## src/rtl/csa_resolver.sv

```systemverilog
// Purpose : resolves a carry-save (sum, carry) pair into a binary result, CHUNK bits per cycle.
// Latency : WIDTH/CHUNK+1 edges from the accept edge to out_valid (5 with the defaults).
// Backpr. : one operation in flight; in_ready only in IDLE, result held in DONE until out_ready.
//
// Ports:
//   clk, rst_n (sync, active low), flush (sync abort of any in-flight/held op)
//   in_valid/in_ready   : operand pair handshake (in_sum, in_carry with bit 0 = 0, in_tag)
//   out_valid/out_ready : result handshake (out_result, out_cout, out_tag; zero outside DONE)
module csa_resolver #(
  parameter int WIDTH = 64,
  parameter int CHUNK = 16,
  parameter int TAG_W = 4
) (
  input  logic             clk,
  input  logic             rst_n,
  input  logic             flush,
  input  logic             in_valid,
  output logic             in_ready,
  input  logic [WIDTH-1:0] in_sum,
  input  logic [WIDTH-1:0] in_carry,
  input  logic [TAG_W-1:0] in_tag,
  output logic             out_valid,
  input  logic             out_ready,
  output logic [WIDTH-1:0] out_result,
  output logic             out_cout,
  output logic [TAG_W-1:0] out_tag
);

  localparam int NCHUNK = WIDTH / CHUNK;
  localparam int IDX_W  = (NCHUNK > 1) ? $clog2(NCHUNK) : 1;
  localparam logic [IDX_W-1:0] LAST_IDX = IDX_W'(NCHUNK - 1);

  typedef enum logic [1:0] {
    S_IDLE = 2'd0,
    S_ADD  = 2'd1,
    S_DONE = 2'd2
  } state_t;

  state_t           r_state;
  state_t           w_next;
  logic             w_accept;
  logic             w_step;

  logic [WIDTH-1:0] r_sum;
  logic [WIDTH-1:0] r_carry;
  logic [WIDTH-1:0] r_result;
  logic [TAG_W-1:0] r_tag;
  logic [IDX_W-1:0] r_idx;
  logic             r_cc;
  logic             r_cout;
  logic [CHUNK:0]   w_chunk;

  // The operand registers are shifted right by CHUNK every ADD cycle, so the
  // chunk being resolved always sits in the low CHUNK bits.
  assign w_chunk = {1'b0, r_sum[CHUNK-1:0]}
                 + {1'b0, r_carry[CHUNK-1:0]}
                 + {{CHUNK{1'b0}}, r_cc};

  always_ff @(posedge clk) begin
    if (!rst_n) begin
      r_state <= S_IDLE;
    end else begin
      r_state <= w_next;
    end
  end

  always_comb begin
    w_next     = r_state;
    w_accept   = 1'b0;
    w_step     = 1'b0;
    in_ready   = 1'b0;
    out_valid  = 1'b0;
    out_result = '0;
    out_cout   = 1'b0;
    out_tag    = '0;
    case (r_state)
      S_IDLE: begin
        in_ready = 1'b1;
        if (in_valid) begin
          w_accept = 1'b1;
          w_next   = S_ADD;
        end
      end
      S_ADD: begin
        w_step = 1'b1;
        if (r_idx == LAST_IDX) begin
          w_next = S_DONE;
        end
      end
      S_DONE: begin
        out_valid  = 1'b1;
        out_result = r_result;
        out_cout   = r_cout;
        out_tag    = r_tag;
        if (out_ready) begin
          w_next = S_IDLE;
        end
      end
      default: begin
        w_next = S_IDLE;
      end
    endcase
    // Flush wins over accept and over out_ready; the datapath is frozen so
    // nothing of the aborted operation can surface later.
    if (flush) begin
      w_next   = S_IDLE;
      w_accept = 1'b0;
      w_step   = 1'b0;
    end
  end

  always_ff @(posedge clk) begin
    if (!rst_n) begin
      r_sum    <= '0;
      r_carry  <= '0;
      r_result <= '0;
      r_tag    <= '0;
      r_idx    <= '0;
      r_cc     <= 1'b0;
      r_cout   <= 1'b0;
    end else if (w_accept) begin
      r_sum    <= in_sum;
      r_carry  <= in_carry;
      r_tag    <= in_tag;
      r_result <= '0;
      r_idx    <= '0;
      r_cc     <= 1'b0;
      r_cout   <= 1'b0;
    end else if (w_step) begin
      r_sum    <= r_sum >> CHUNK;
      r_carry  <= r_carry >> CHUNK;
      // Each resolved chunk enters at the top; after NCHUNK steps chunk 0 has
      // reached bit 0 and the result is aligned.
      r_result <= (r_result >> CHUNK) | (WIDTH'(w_chunk[CHUNK-1:0]) << (WIDTH - CHUNK));
      r_cc     <= w_chunk[CHUNK];
      r_idx    <= r_idx + IDX_W'(1);
      if (r_idx == LAST_IDX) begin
        r_cout <= w_chunk[CHUNK];
      end
    end
  end

endmodule
```

## config.mk

```make
export PLATFORM = asap7
export DESIGN_NAME = csa_resolver
export DESIGN_NICKNAME = d
export VERILOG_FILES = /design/src/rtl/csa_resolver.sv
export SDC_FILE = /design/constraint.sdc
export NUM_CORES = 1
export LEC_CHECK = 0
export ABC_AREA = 1
export ABC_CLOCK_PERIOD_IN_PS = 400
export BUFFER_PORTS_ARGS = -buffer_cell BUFx2_ASAP7_75t_R
export CELL_PAD_IN_SITES_DETAIL_PLACEMENT = 1
export CELL_PAD_IN_SITES_GLOBAL_PLACEMENT = 1
export CORE_UTILIZATION = 40
export CORNER = WC
export CTS_CLUSTER_DIAMETER = 15
export DETAILED_ROUTE_END_ITERATION = 8
export GPL_TIMING_DRIVEN = 1
export PLACE_DENSITY = 0.76
export SYNTH_ARGS = -nofsm -noshare
export SYNTH_HDL_FRONTEND = slang
export SYNTH_SLANG_ARGS = --single-unit
```

## constraint.sdc

```tcl
# times in ps, capacitances in fF
create_clock -name clk -period 400 [get_ports clk]
set_clock_uncertainty 10 [all_clocks]
set_input_delay 40 -clock clk [delete_from_list [all_inputs] [get_ports clk]]
set_output_delay 40 -clock clk [all_outputs]
set_load 5 [all_outputs]
```

==> results.md, run 1 <==
- Final setup vio count: 268
- Setup slack at placement: -44.06 ps
- Synth cell types: 29
- Most frequent cell on the critical path: BUFx3
- Largest net degree at the start of global routing: 97
- Worst slew pin tran: just over 200 ps
- Delay-heaviest family, CP: buffers and inverters
- Starting Density: roughly two fifths
- Total CTS buffers: 26
- FF+latch count, synth: roughly 200
- CTS max path bufs: 3
- Placed Cells incl. Taps: around 1,600
- Most frequent cells in the layout: BUFx2 (517), DFFHQNx1 (201), INVx1 (196), AND2x2 (143), AO21x1 (136)
- Final #Nets: approximately 2,000
- Post-DP Area: 174.0 um2
- First-pass GRT wire length: about 7600 um
- IO Count: 208
- GRT overflow: 0
- TritonCTS clock tree: done
- Static leakage: between 3000 and 4000 nW
- WS Path Type: flip-flop to primary output
- RR Endpoint: r_carry[37]
- H-tree levels: 1
- Final Power: around 1.1 mW
- Vias in the first global route: ~14,000
- Yosys warns: 1
- Final hold vios: 0
- Sink Count: 202
- Part of the Yosys area used for sequential elements: about two fifths
- Max-Cap Viols: 0
- Crit. Startpoint: r_state[1]
- Drt pass-1 iters: 5
- Most common cell after layout, fill and taps aside: BUFx2
- Syn Inst Count: roughly 1,300
- Hold crit path type: primary input to flip-flop
- Vias/cell: approximately 7
- Maximum clock rate: around 2100 MHz
- Diode count: 0
- Fin Hold WS: approximately 5.3 ps
- Crit-path cells: BUFx3 > INVx4 > BUFx6f > BUFx12f > AND3x1 > BUFx3
- Period Utilization, post-route: 117.8%
- Reg-to-reg setup timing slack: -56 ps
- Worst reg2reg path depth: 8
- GRT Total Usage: between 10% and 20%
- Row count: a little over 70
- WP data arrival: ~420 ps
- RePlAce Congestion: just under 0.6
- Final worst setup slack: -71.19 ps
- Full die area: about 470 um2
- Status: finished, violations left
- Final instance area: roughly 210 um2
- DIE WIDTH: around 22 um
- Share of layout cells above drive strength 1: between 50% and 60%
- Tmin final: around 470 ps
- Final core occ: a little under three fifths
- RSZ-0062 raised after global routing: true
- Detailed Place HPWL: 2959 um
- Fin cells: around 2,000
- Critical Path End: out_result[52]
- Core ar.: between 300 and 400 um2
- Initial DRC count: roughly 230
- Crit. End Element: primary output
- FF-to-FF Start: r_state[0]
- CTS clk-pin slew, worst paths: 24 ps
- Area delta synth->final: 38.55%
- Syn nets: between 1,000 and 1,500
- Port bufs: roughly 210
- Max IR drop VDD: between 1.5 and 2 mV
- Crit-path max FO: 6
- Worst slew margin: 35.26%
- Die H: between 20 and 25 um
- Count of pins over their slew limit: 0
- Worst skew pair latency: between 100 and 150 ps
- DRC violations left: 0
- CP max stage delay: 82 ps
- Synthesized area: about 150 um2
- Required time worst endpoint: about 350 ps
- Failing checks: setup timing
- Critical path buffers and inverters: 5
- Root Driver: BUFx4
- Slowest stage cell, crit path: DFFHQNx1
- Power Dens Cells: around 5300 nW/um2
- Routed Antenna Nets: 0
- Final wirelength: just over 5000 um
- DR WL/cell: between 2 and 3 um
- Syn Area/Cell: 0.1197 um2
- TNS Setup: -10,939 ps
- Fillers: between 2,000 and 3,000
- Crit path depth: 6
- Setup crit start kind: flip-flop
- Vias: about 14,000
## sequential cells by signal, summed over array words and instances (netlist names)
name,count
r_carry,64
r_idx,2
r_state,2
r_cc,1
r_result,64
r_sum,64
r_cout,1
r_tag,4
## synthesized netlist by cell type (all sizes together)
cell type	count	area share [%]
AO32	97	7.4
AOI211	1	0.11
AND2	157	9.5
DFFHQN	202	38
NAND2	33	2.0
FA	2	0.27
AOI21	31	2.4
OR2	3	0.17
INV	206	5.9
OA21	51	3.4
NOR2	66	3.8
AND3	119	6.8
AO21	136	7.7
BUF	103	5.3
XNOR2	11	1.1
OAI21	15	1.1
AO22	32	2.8
OR3	1	0.057
XOR2	16	1.7
NAND3	2	0.21
NOR3	1	0.10
## worst min-delay path by stage
| stage | startpoint | to | cells after the start |
|---|---|---|---|
| floorplan | in_tag[0] | r_tag[0] | 1 |
| global placement | in_tag[1] | r_tag[1] | 2 |
| detailed placement | in_tag[1] | r_tag[1] | 2 |
| CTS | in_carry[42] | r_carry[42] | 5 |
| global route | in_carry[2] | r_carry[2] | 5 |
| finish | in_carry[40] | r_carry[40] | 5 |
## power by group
part           total, mW  leakage [nW]  switching [mW]  internal [mW]
sequential         0.503           526         0.00787          0.494
clock              0.403           115           0.174          0.228
combinational      0.218          2560          0.0981          0.118
total               1.12          3200           0.280          0.841
## worst min-delay path, stage by stage
cell and delay [ps]:
BUFx2 23, BUFx2 28, AO32x1 34, AO21x1 28
AND2x2 28
## routing by layer
metal  up-vias  track usage [%]  share of wire, %  wire length [um]
M1        5426                -                 -                 -
M2        7736            26.07                34              1740
M3         930            29.76                53              2730
M4         191            3.237               8.7               449
M5           0            2.797               4.3               219
M6           0                0                 0                 0
M7           -                0                 0                 0
## final cells by class
type	count	area (um2)	share of cell area, %
Clock buffer	45	6.430	3.017
Timing Repair Buffer	652	56.26	26.40
Multi-Input combinational cell	774	77.92	36.56
Sequential cell	202	58.93	27.65
Timing Repair inverter	1	0.05832	0.02736
Tap cell	144	4.199	1.970
Inverter	206	9.331	4.378
## logic make-up (layout without fill, tap and decap cells)
kind of cell    Yosys count  count (layout)  share of synthesized area [%]
fa+ha+maj                 2               2                         0.2654
flops                   202             202                          38.29
xor+xnor                 27              27                          2.815
buf+inv                 309             904                          11.22
simple gates            382             382                          22.51
compound gates          363             363                          24.90
## timing repair
action	CTS	global route
endpoints found under the hold margin	134	11
resized for setup	168	18
cloned	13	5
pin swaps	13	19
setup endpoints to repair	210	269
setup buffers	14	4
hold buffers	307	11
No activity file was read; power rests on OpenSTA's default activity.
==> run 2: changes to the inputs <==
RECOVER_POWER = 100   (was unset)
==> results.md, run 2 (synthesized netlist as in run 1, its figures left out) <==
- Required time worst endpoint: 350 ps
- Total CTS buffers: 26
- Final hold vios: 0
- Max IR drop VDD: 1.846 mV
- Detailed Place HPWL: approximately 3000 um
- Sink Count: between 200 and 250
- TritonCTS clock tree: done
- Full die area: 467.0 um2
- CTS clk-pin slew, worst paths: about 24 ps
- Fin Hold WS: 5.278 ps
- Static leakage: 3196 nW
- Power Dens Cells: 5274 nW/um2
- Crit. Startpoint: r_state[1]
- WP data arrival: between 400 and 500 ps
- Die H: 21.61 um
- Fillers: slightly below 3,000
- Initial DRC count: around 230
- RR Endpoint: r_carry[37]
- DR WL/cell: 2.539 um
- Worst slew margin: approximately a third
- CTS max path bufs: 3
- Root Driver: BUFx4
- Largest net degree at the start of global routing: 97
- Final worst setup slack: -71.19 ps
- Worst skew pair latency: between 100 and 150 ps
- Row count: 72
- Maximum clock rate: 2122 MHz
- Routed Antenna Nets: 0
- GRT overflow: 0
- Setup slack at placement: -44.06 ps
- Crit-path max FO: 6
- Core ar.: between 300 and 400 um2
- Final #Nets: roughly 2,000
- Final wirelength: 5139 um
- WS Path Type: flip-flop to primary output
- Count of pins over their slew limit: 0
- Area of the multi-input gates: 77.92 um2
- Top flop regs: r_carry x64, r_result x64, r_sum x64
- DIE WIDTH: about 22 um
- Status: finished, violations left
- Vias in the first global route: 13,900
- Final setup vio count: 268
- H-tree levels: 1
- First-pass GRT wire length: around 7600 um
- Max-Cap Viols: 0
- Area delta synth->final: 38.51%
- Worst slew pin tran: roughly 210 ps
- HP Start: in_carry[40]
- Most common cell after layout, fill and taps aside: BUFx2
- Most frequent cells in the layout: BUFx2 (517), DFFHQNx1 (201), INVx1 (196), AND2x2 (143), AO21x1 (136)
- Setup crit start kind: flip-flop
- Period Utilization, post-route: 117.8%
- Critical Path End: out_result[52]
- Worst reg2reg path depth: 8
- Share of layout cells above drive strength 1: ~51%
- RePlAce Congestion: ~0.59
- Vias: between 10,000 and 15,000
- IO Count: 208
- Port bufs: 207
- Reg-to-reg setup timing slack: -54 ps
- Diode count: 0
- DRC violations left: 0
- Failing checks: setup timing
- Tmin final: between 400 and 500 ps
- Vias/cell: roughly 7.1
- Starting Density: 40.48%
- Flip-flop and latch area: 58.93 um2
- Drt pass-1 iters: 5
- FF-to-FF Start: r_state[0]
- GRT Total Usage: 12.88%
- RSZ-0062 raised after global routing: true
- Hold crit path type: primary input to flip-flop
- Crit. End Element: primary output
## run 2: power breakdown
| group | internal [mW] | total [mW] | leakage (nW) | switching, mW |
|---|---|---|---|---|
| Sequential | 0.494 | 0.503 | 526 | 0.00787 |
| Clock | 0.228 | 0.403 | 115 | 0.174 |
| Combinational | 0.118 | 0.218 | 2550 | 0.0981 |
| Total | 0.840 | 1.12 | 3200 | 0.280 |
## run 2: worst min path at each step
stage | end | slack (ps) | depth (start not counted)
after floorplan | r_tag[0] | 47 | 1
after global placement | r_tag[1] | 73 | 2
after detailed placement | r_tag[1] | 73 | 2
after CTS | r_carry[42] | 0.1 | 5
after global routing | r_carry[2] | -0.02 | 5
final | r_carry[40] | 5 | 5
## run 2: routing by layer
layer | wire length (um) | track usage, % | vias to the layer above
M1 | - | - | 5426
M4 | 449 | 3.237 | 191
M2 | 1739 | 26.07 | 7742
M6 | 0 | 0 | 0
M7 | 0 | 0 | -
M5 | 219 | 2.797 | 0
M3 | 2730 | 29.76 | 929
## run 2: area by class of cell
type | instances | area share (%)
clock buffers | 45 | 3.018
inverters | 206 | 4.379
multi-input cells | 774 | 36.57
flip-flops and latches | 202 | 27.66
well taps | 144 | 1.971
repair buffers | 652 | 26.38
repair inverters | 1 | 0.02737
## run 2: worst max-delay path, cell delays in order (launching register included)
cell and delay [ps]:
DFFHQNx1 82, BUFx3 39, INVx4 16, BUFx6f 32, BUFx12f 27, AND3x1 40
BUFx3 40
## run 2: timing repair
item,in CTS,in global routing
pin swaps,13,19
gates resized for setup,168,18
cloned,13,5
endpoints found under the setup margin,210,269
hold buffers,307,11
hold endpoints to repair,134,11
setup buffers,14,4
## run 2: per-stage QoR
step	instances	area [um2]	util (%)	setup TNS [ps]	total power, mW
after floorplan	1285	155.0	-	-786.2	0.6353
after global placement	1626	174.0	45.78	-643.3	0.6679
after detailed placement	1626	174.0	45.78	-951.1	0.6692
after CTS	2005	210.8	55.47	-8808	1.111
after global routing	2024	213.1	56.07	-14129	1.148
final	2024	213.1	56.07	-10811	1.124
==> run 3: changes to the inputs <==
ABC_CLOCK_PERIOD_IN_PS = 380   (was 400)
clock period = 380 ps   (was 400 ps; I/O delays follow)
==> results.md, run 3 (synthesized netlist as in run 1, its figures left out) <==
- Power Dens Cells: 5646 nW/um2
- Final instance area: approximately 220 um2
- Wire length on M4: 511 um
- Fin Hold WS: between 6 and 7 ps
- Crit-path max FO: 7
- Vias: about 14,000
- Worst reg2reg path depth: 10
- Diode count: 0
- Root Driver: BUFx4
- Setup crit start kind: flip-flop
- H-tree levels: 1
- Detailed Place HPWL: 3011 um
- Most common cell after layout, fill and taps aside: BUFx2
- Row count: 72
- GRT Total Usage: between 10 and 15%
- Most frequent cells in the layout: BUFx2 (541), DFFHQNx1 (201), INVx1 (197), AND2x2 (143), AO21x1 (136)
- RR Endpoint: r_sum[34]
- Required time worst endpoint: around 330 ps
- Share of layout cells above drive strength 1: 52.26%
- Static leakage: around 3300 nW
- Area delta synth->final: 41.45%
- Worst slew pin tran: between 200 and 250 ps
- Vias in the first global route: between 10,000 and 15,000
- Top flop regs: r_carry x64, r_result x64, r_sum x64
- DR WL/cell: ~2.6 um
- CTS max path bufs: 3
- Reg-to-reg setup timing slack: -79 ps
- Total CTS buffers: 27
- Vias/cell: ~7.0
- Placed Cells incl. Taps: roughly 1,700
- Die H: around 22 um
- Hold crit path type: primary input to flip-flop
- FF-to-FF Start: r_state[1]
- RSZ-0062 raised after global routing: true
- GRT overflow: 0
- M3 Wirelength: slightly below 3000 um
- RePlAce Congestion: 0.5720
- DIE WIDTH: between 20 and 25 um
- Fin cells: around 2,100
- Final wirelength: between 5000 and 6000 um
- Count of pins over their slew limit: 0
- Core ar.: ~380 um2
- Initial DRC count: 460
- CTS clk-pin slew, worst paths: approximately 23 ps
- Post-DP Area: 176.2 um2
- TritonCTS clock tree: done
- Routed Antenna Nets: 0
- Largest net degree at the start of global routing: 97
- Max IR drop VDD: approximately 2.2 mV
- Failing checks: setup timing
- Worst slew margin: a little under a third
- Max-Cap Viols: 0
- DRC violations left: 0
- Sink Count: a little over 200
- Starting Density: between 40% and 50%
- Tmin final: 475.7 ps
- Maximum clock rate: between 2000 and 2500 MHz
- WL M2: ~1700 um
- Drt pass-1 iters: 4
- Period Utilization, post-route: 125.2%
- Worst skew pair latency: between 100 and 150 ps
- Port bufs: around 210
- WS Path Type: flip-flop to primary output
- First-pass GRT wire length: 7614 um
- Final worst setup slack: -95.66 ps
- Crit. Startpoint: r_state[1]
- Full die area: ~470 um2
- Final setup vio count: about 270
- Final #Nets: 2,047
- Final hold vios: 0
- Critical Path End: out_result[63]
- Crit. End Element: primary output
- Status: finished, violations left
- IO Count: ~210
- WP data arrival: about 430 ps
==> run 3: cell count changes in the layout (fill, tap and decap cells not counted), moves of 2 or more <==
cell	delta
BUFx16f	-2
BUFx12f	+5
BUFx2	+24
BUFx6f	+4
BUFx4f	+5
BUFx10	+2
BUFx3	+11
BUFx8	-2
==> run 3: how the worst min path moves through the flow <==
stage	from	to	slack [ps]	cells past startpoint
floorplan	in_tag[0]	r_tag[0]	45	1
global placement	in_tag[0]	r_tag[0]	71	2
detailed placement	in_tag[2]	r_tag[2]	72	2
CTS	in_carry[7]	r_carry[7]	0.1	5
global route	in_sum[4]	r_sum[4]	1	5
finish	in_sum[10]	r_sum[10]	7	5
==> run 3: metrics by stage <==
step	setup WS, ps	util [%]	total power, mW	setup TNS (ps)
after floorplan	-60.86	-	0.6697	-3111
after global placement	-62.32	46.37	0.7081	-4448
after detailed placement	-68.78	46.37	0.7099	-5180
after CTS	-95.87	55.70	1.199	-14910
after global routing	-114.2	57.26	1.252	-21597
final	-95.66	57.26	1.229	-17993
==> run 3: what timing repair did <==
action | 4_1_cts | 5_1_grt
cloned | 9 | 11
gates resized for setup | 137 | 62
hold buffers | 311 | 18
pin swaps | 7 | 35
hold endpoints to repair | 134 | 18
setup buffers | 9 | 12
endpoints found under the setup margin | 270 | 272
==> run 3: report_power, final <==
part	total, mW	internal, mW	switching, mW
registers	0.529	0.520	0.00872
clock network	0.462	0.273	0.190
logic	0.237	0.128	0.106
total	1.23	0.921	0.305
==> run 3: worst max-delay path, cell delays in order, from the launching register on <==
cell	delay (ps)
DFFHQNx1	82
BUFx3	40
INVx4	19
BUFx12f	31
BUFx12f	27
AND3x1	42
BUFx3	40
==> run 3: cell type report <==
type                       instances  area, um2
tap                              144      4.199
timing repair buffer             697      60.38
multi-input combinational        774      77.74
clock buffer                      46      7.086
sequential                       202      58.93
inverter                         206      9.258
fill                            2894      162.4
==> run 3: layer usage <==
metal,part of all wire [%],track usage [%],up-vias
M7,0,0,-
M3,54,29.97,1019
M2,32,25.77,7750
M4,9.4,3.043,207
M6,0,0,0
M1,-,-,5516
M5,5.0,3.025,0
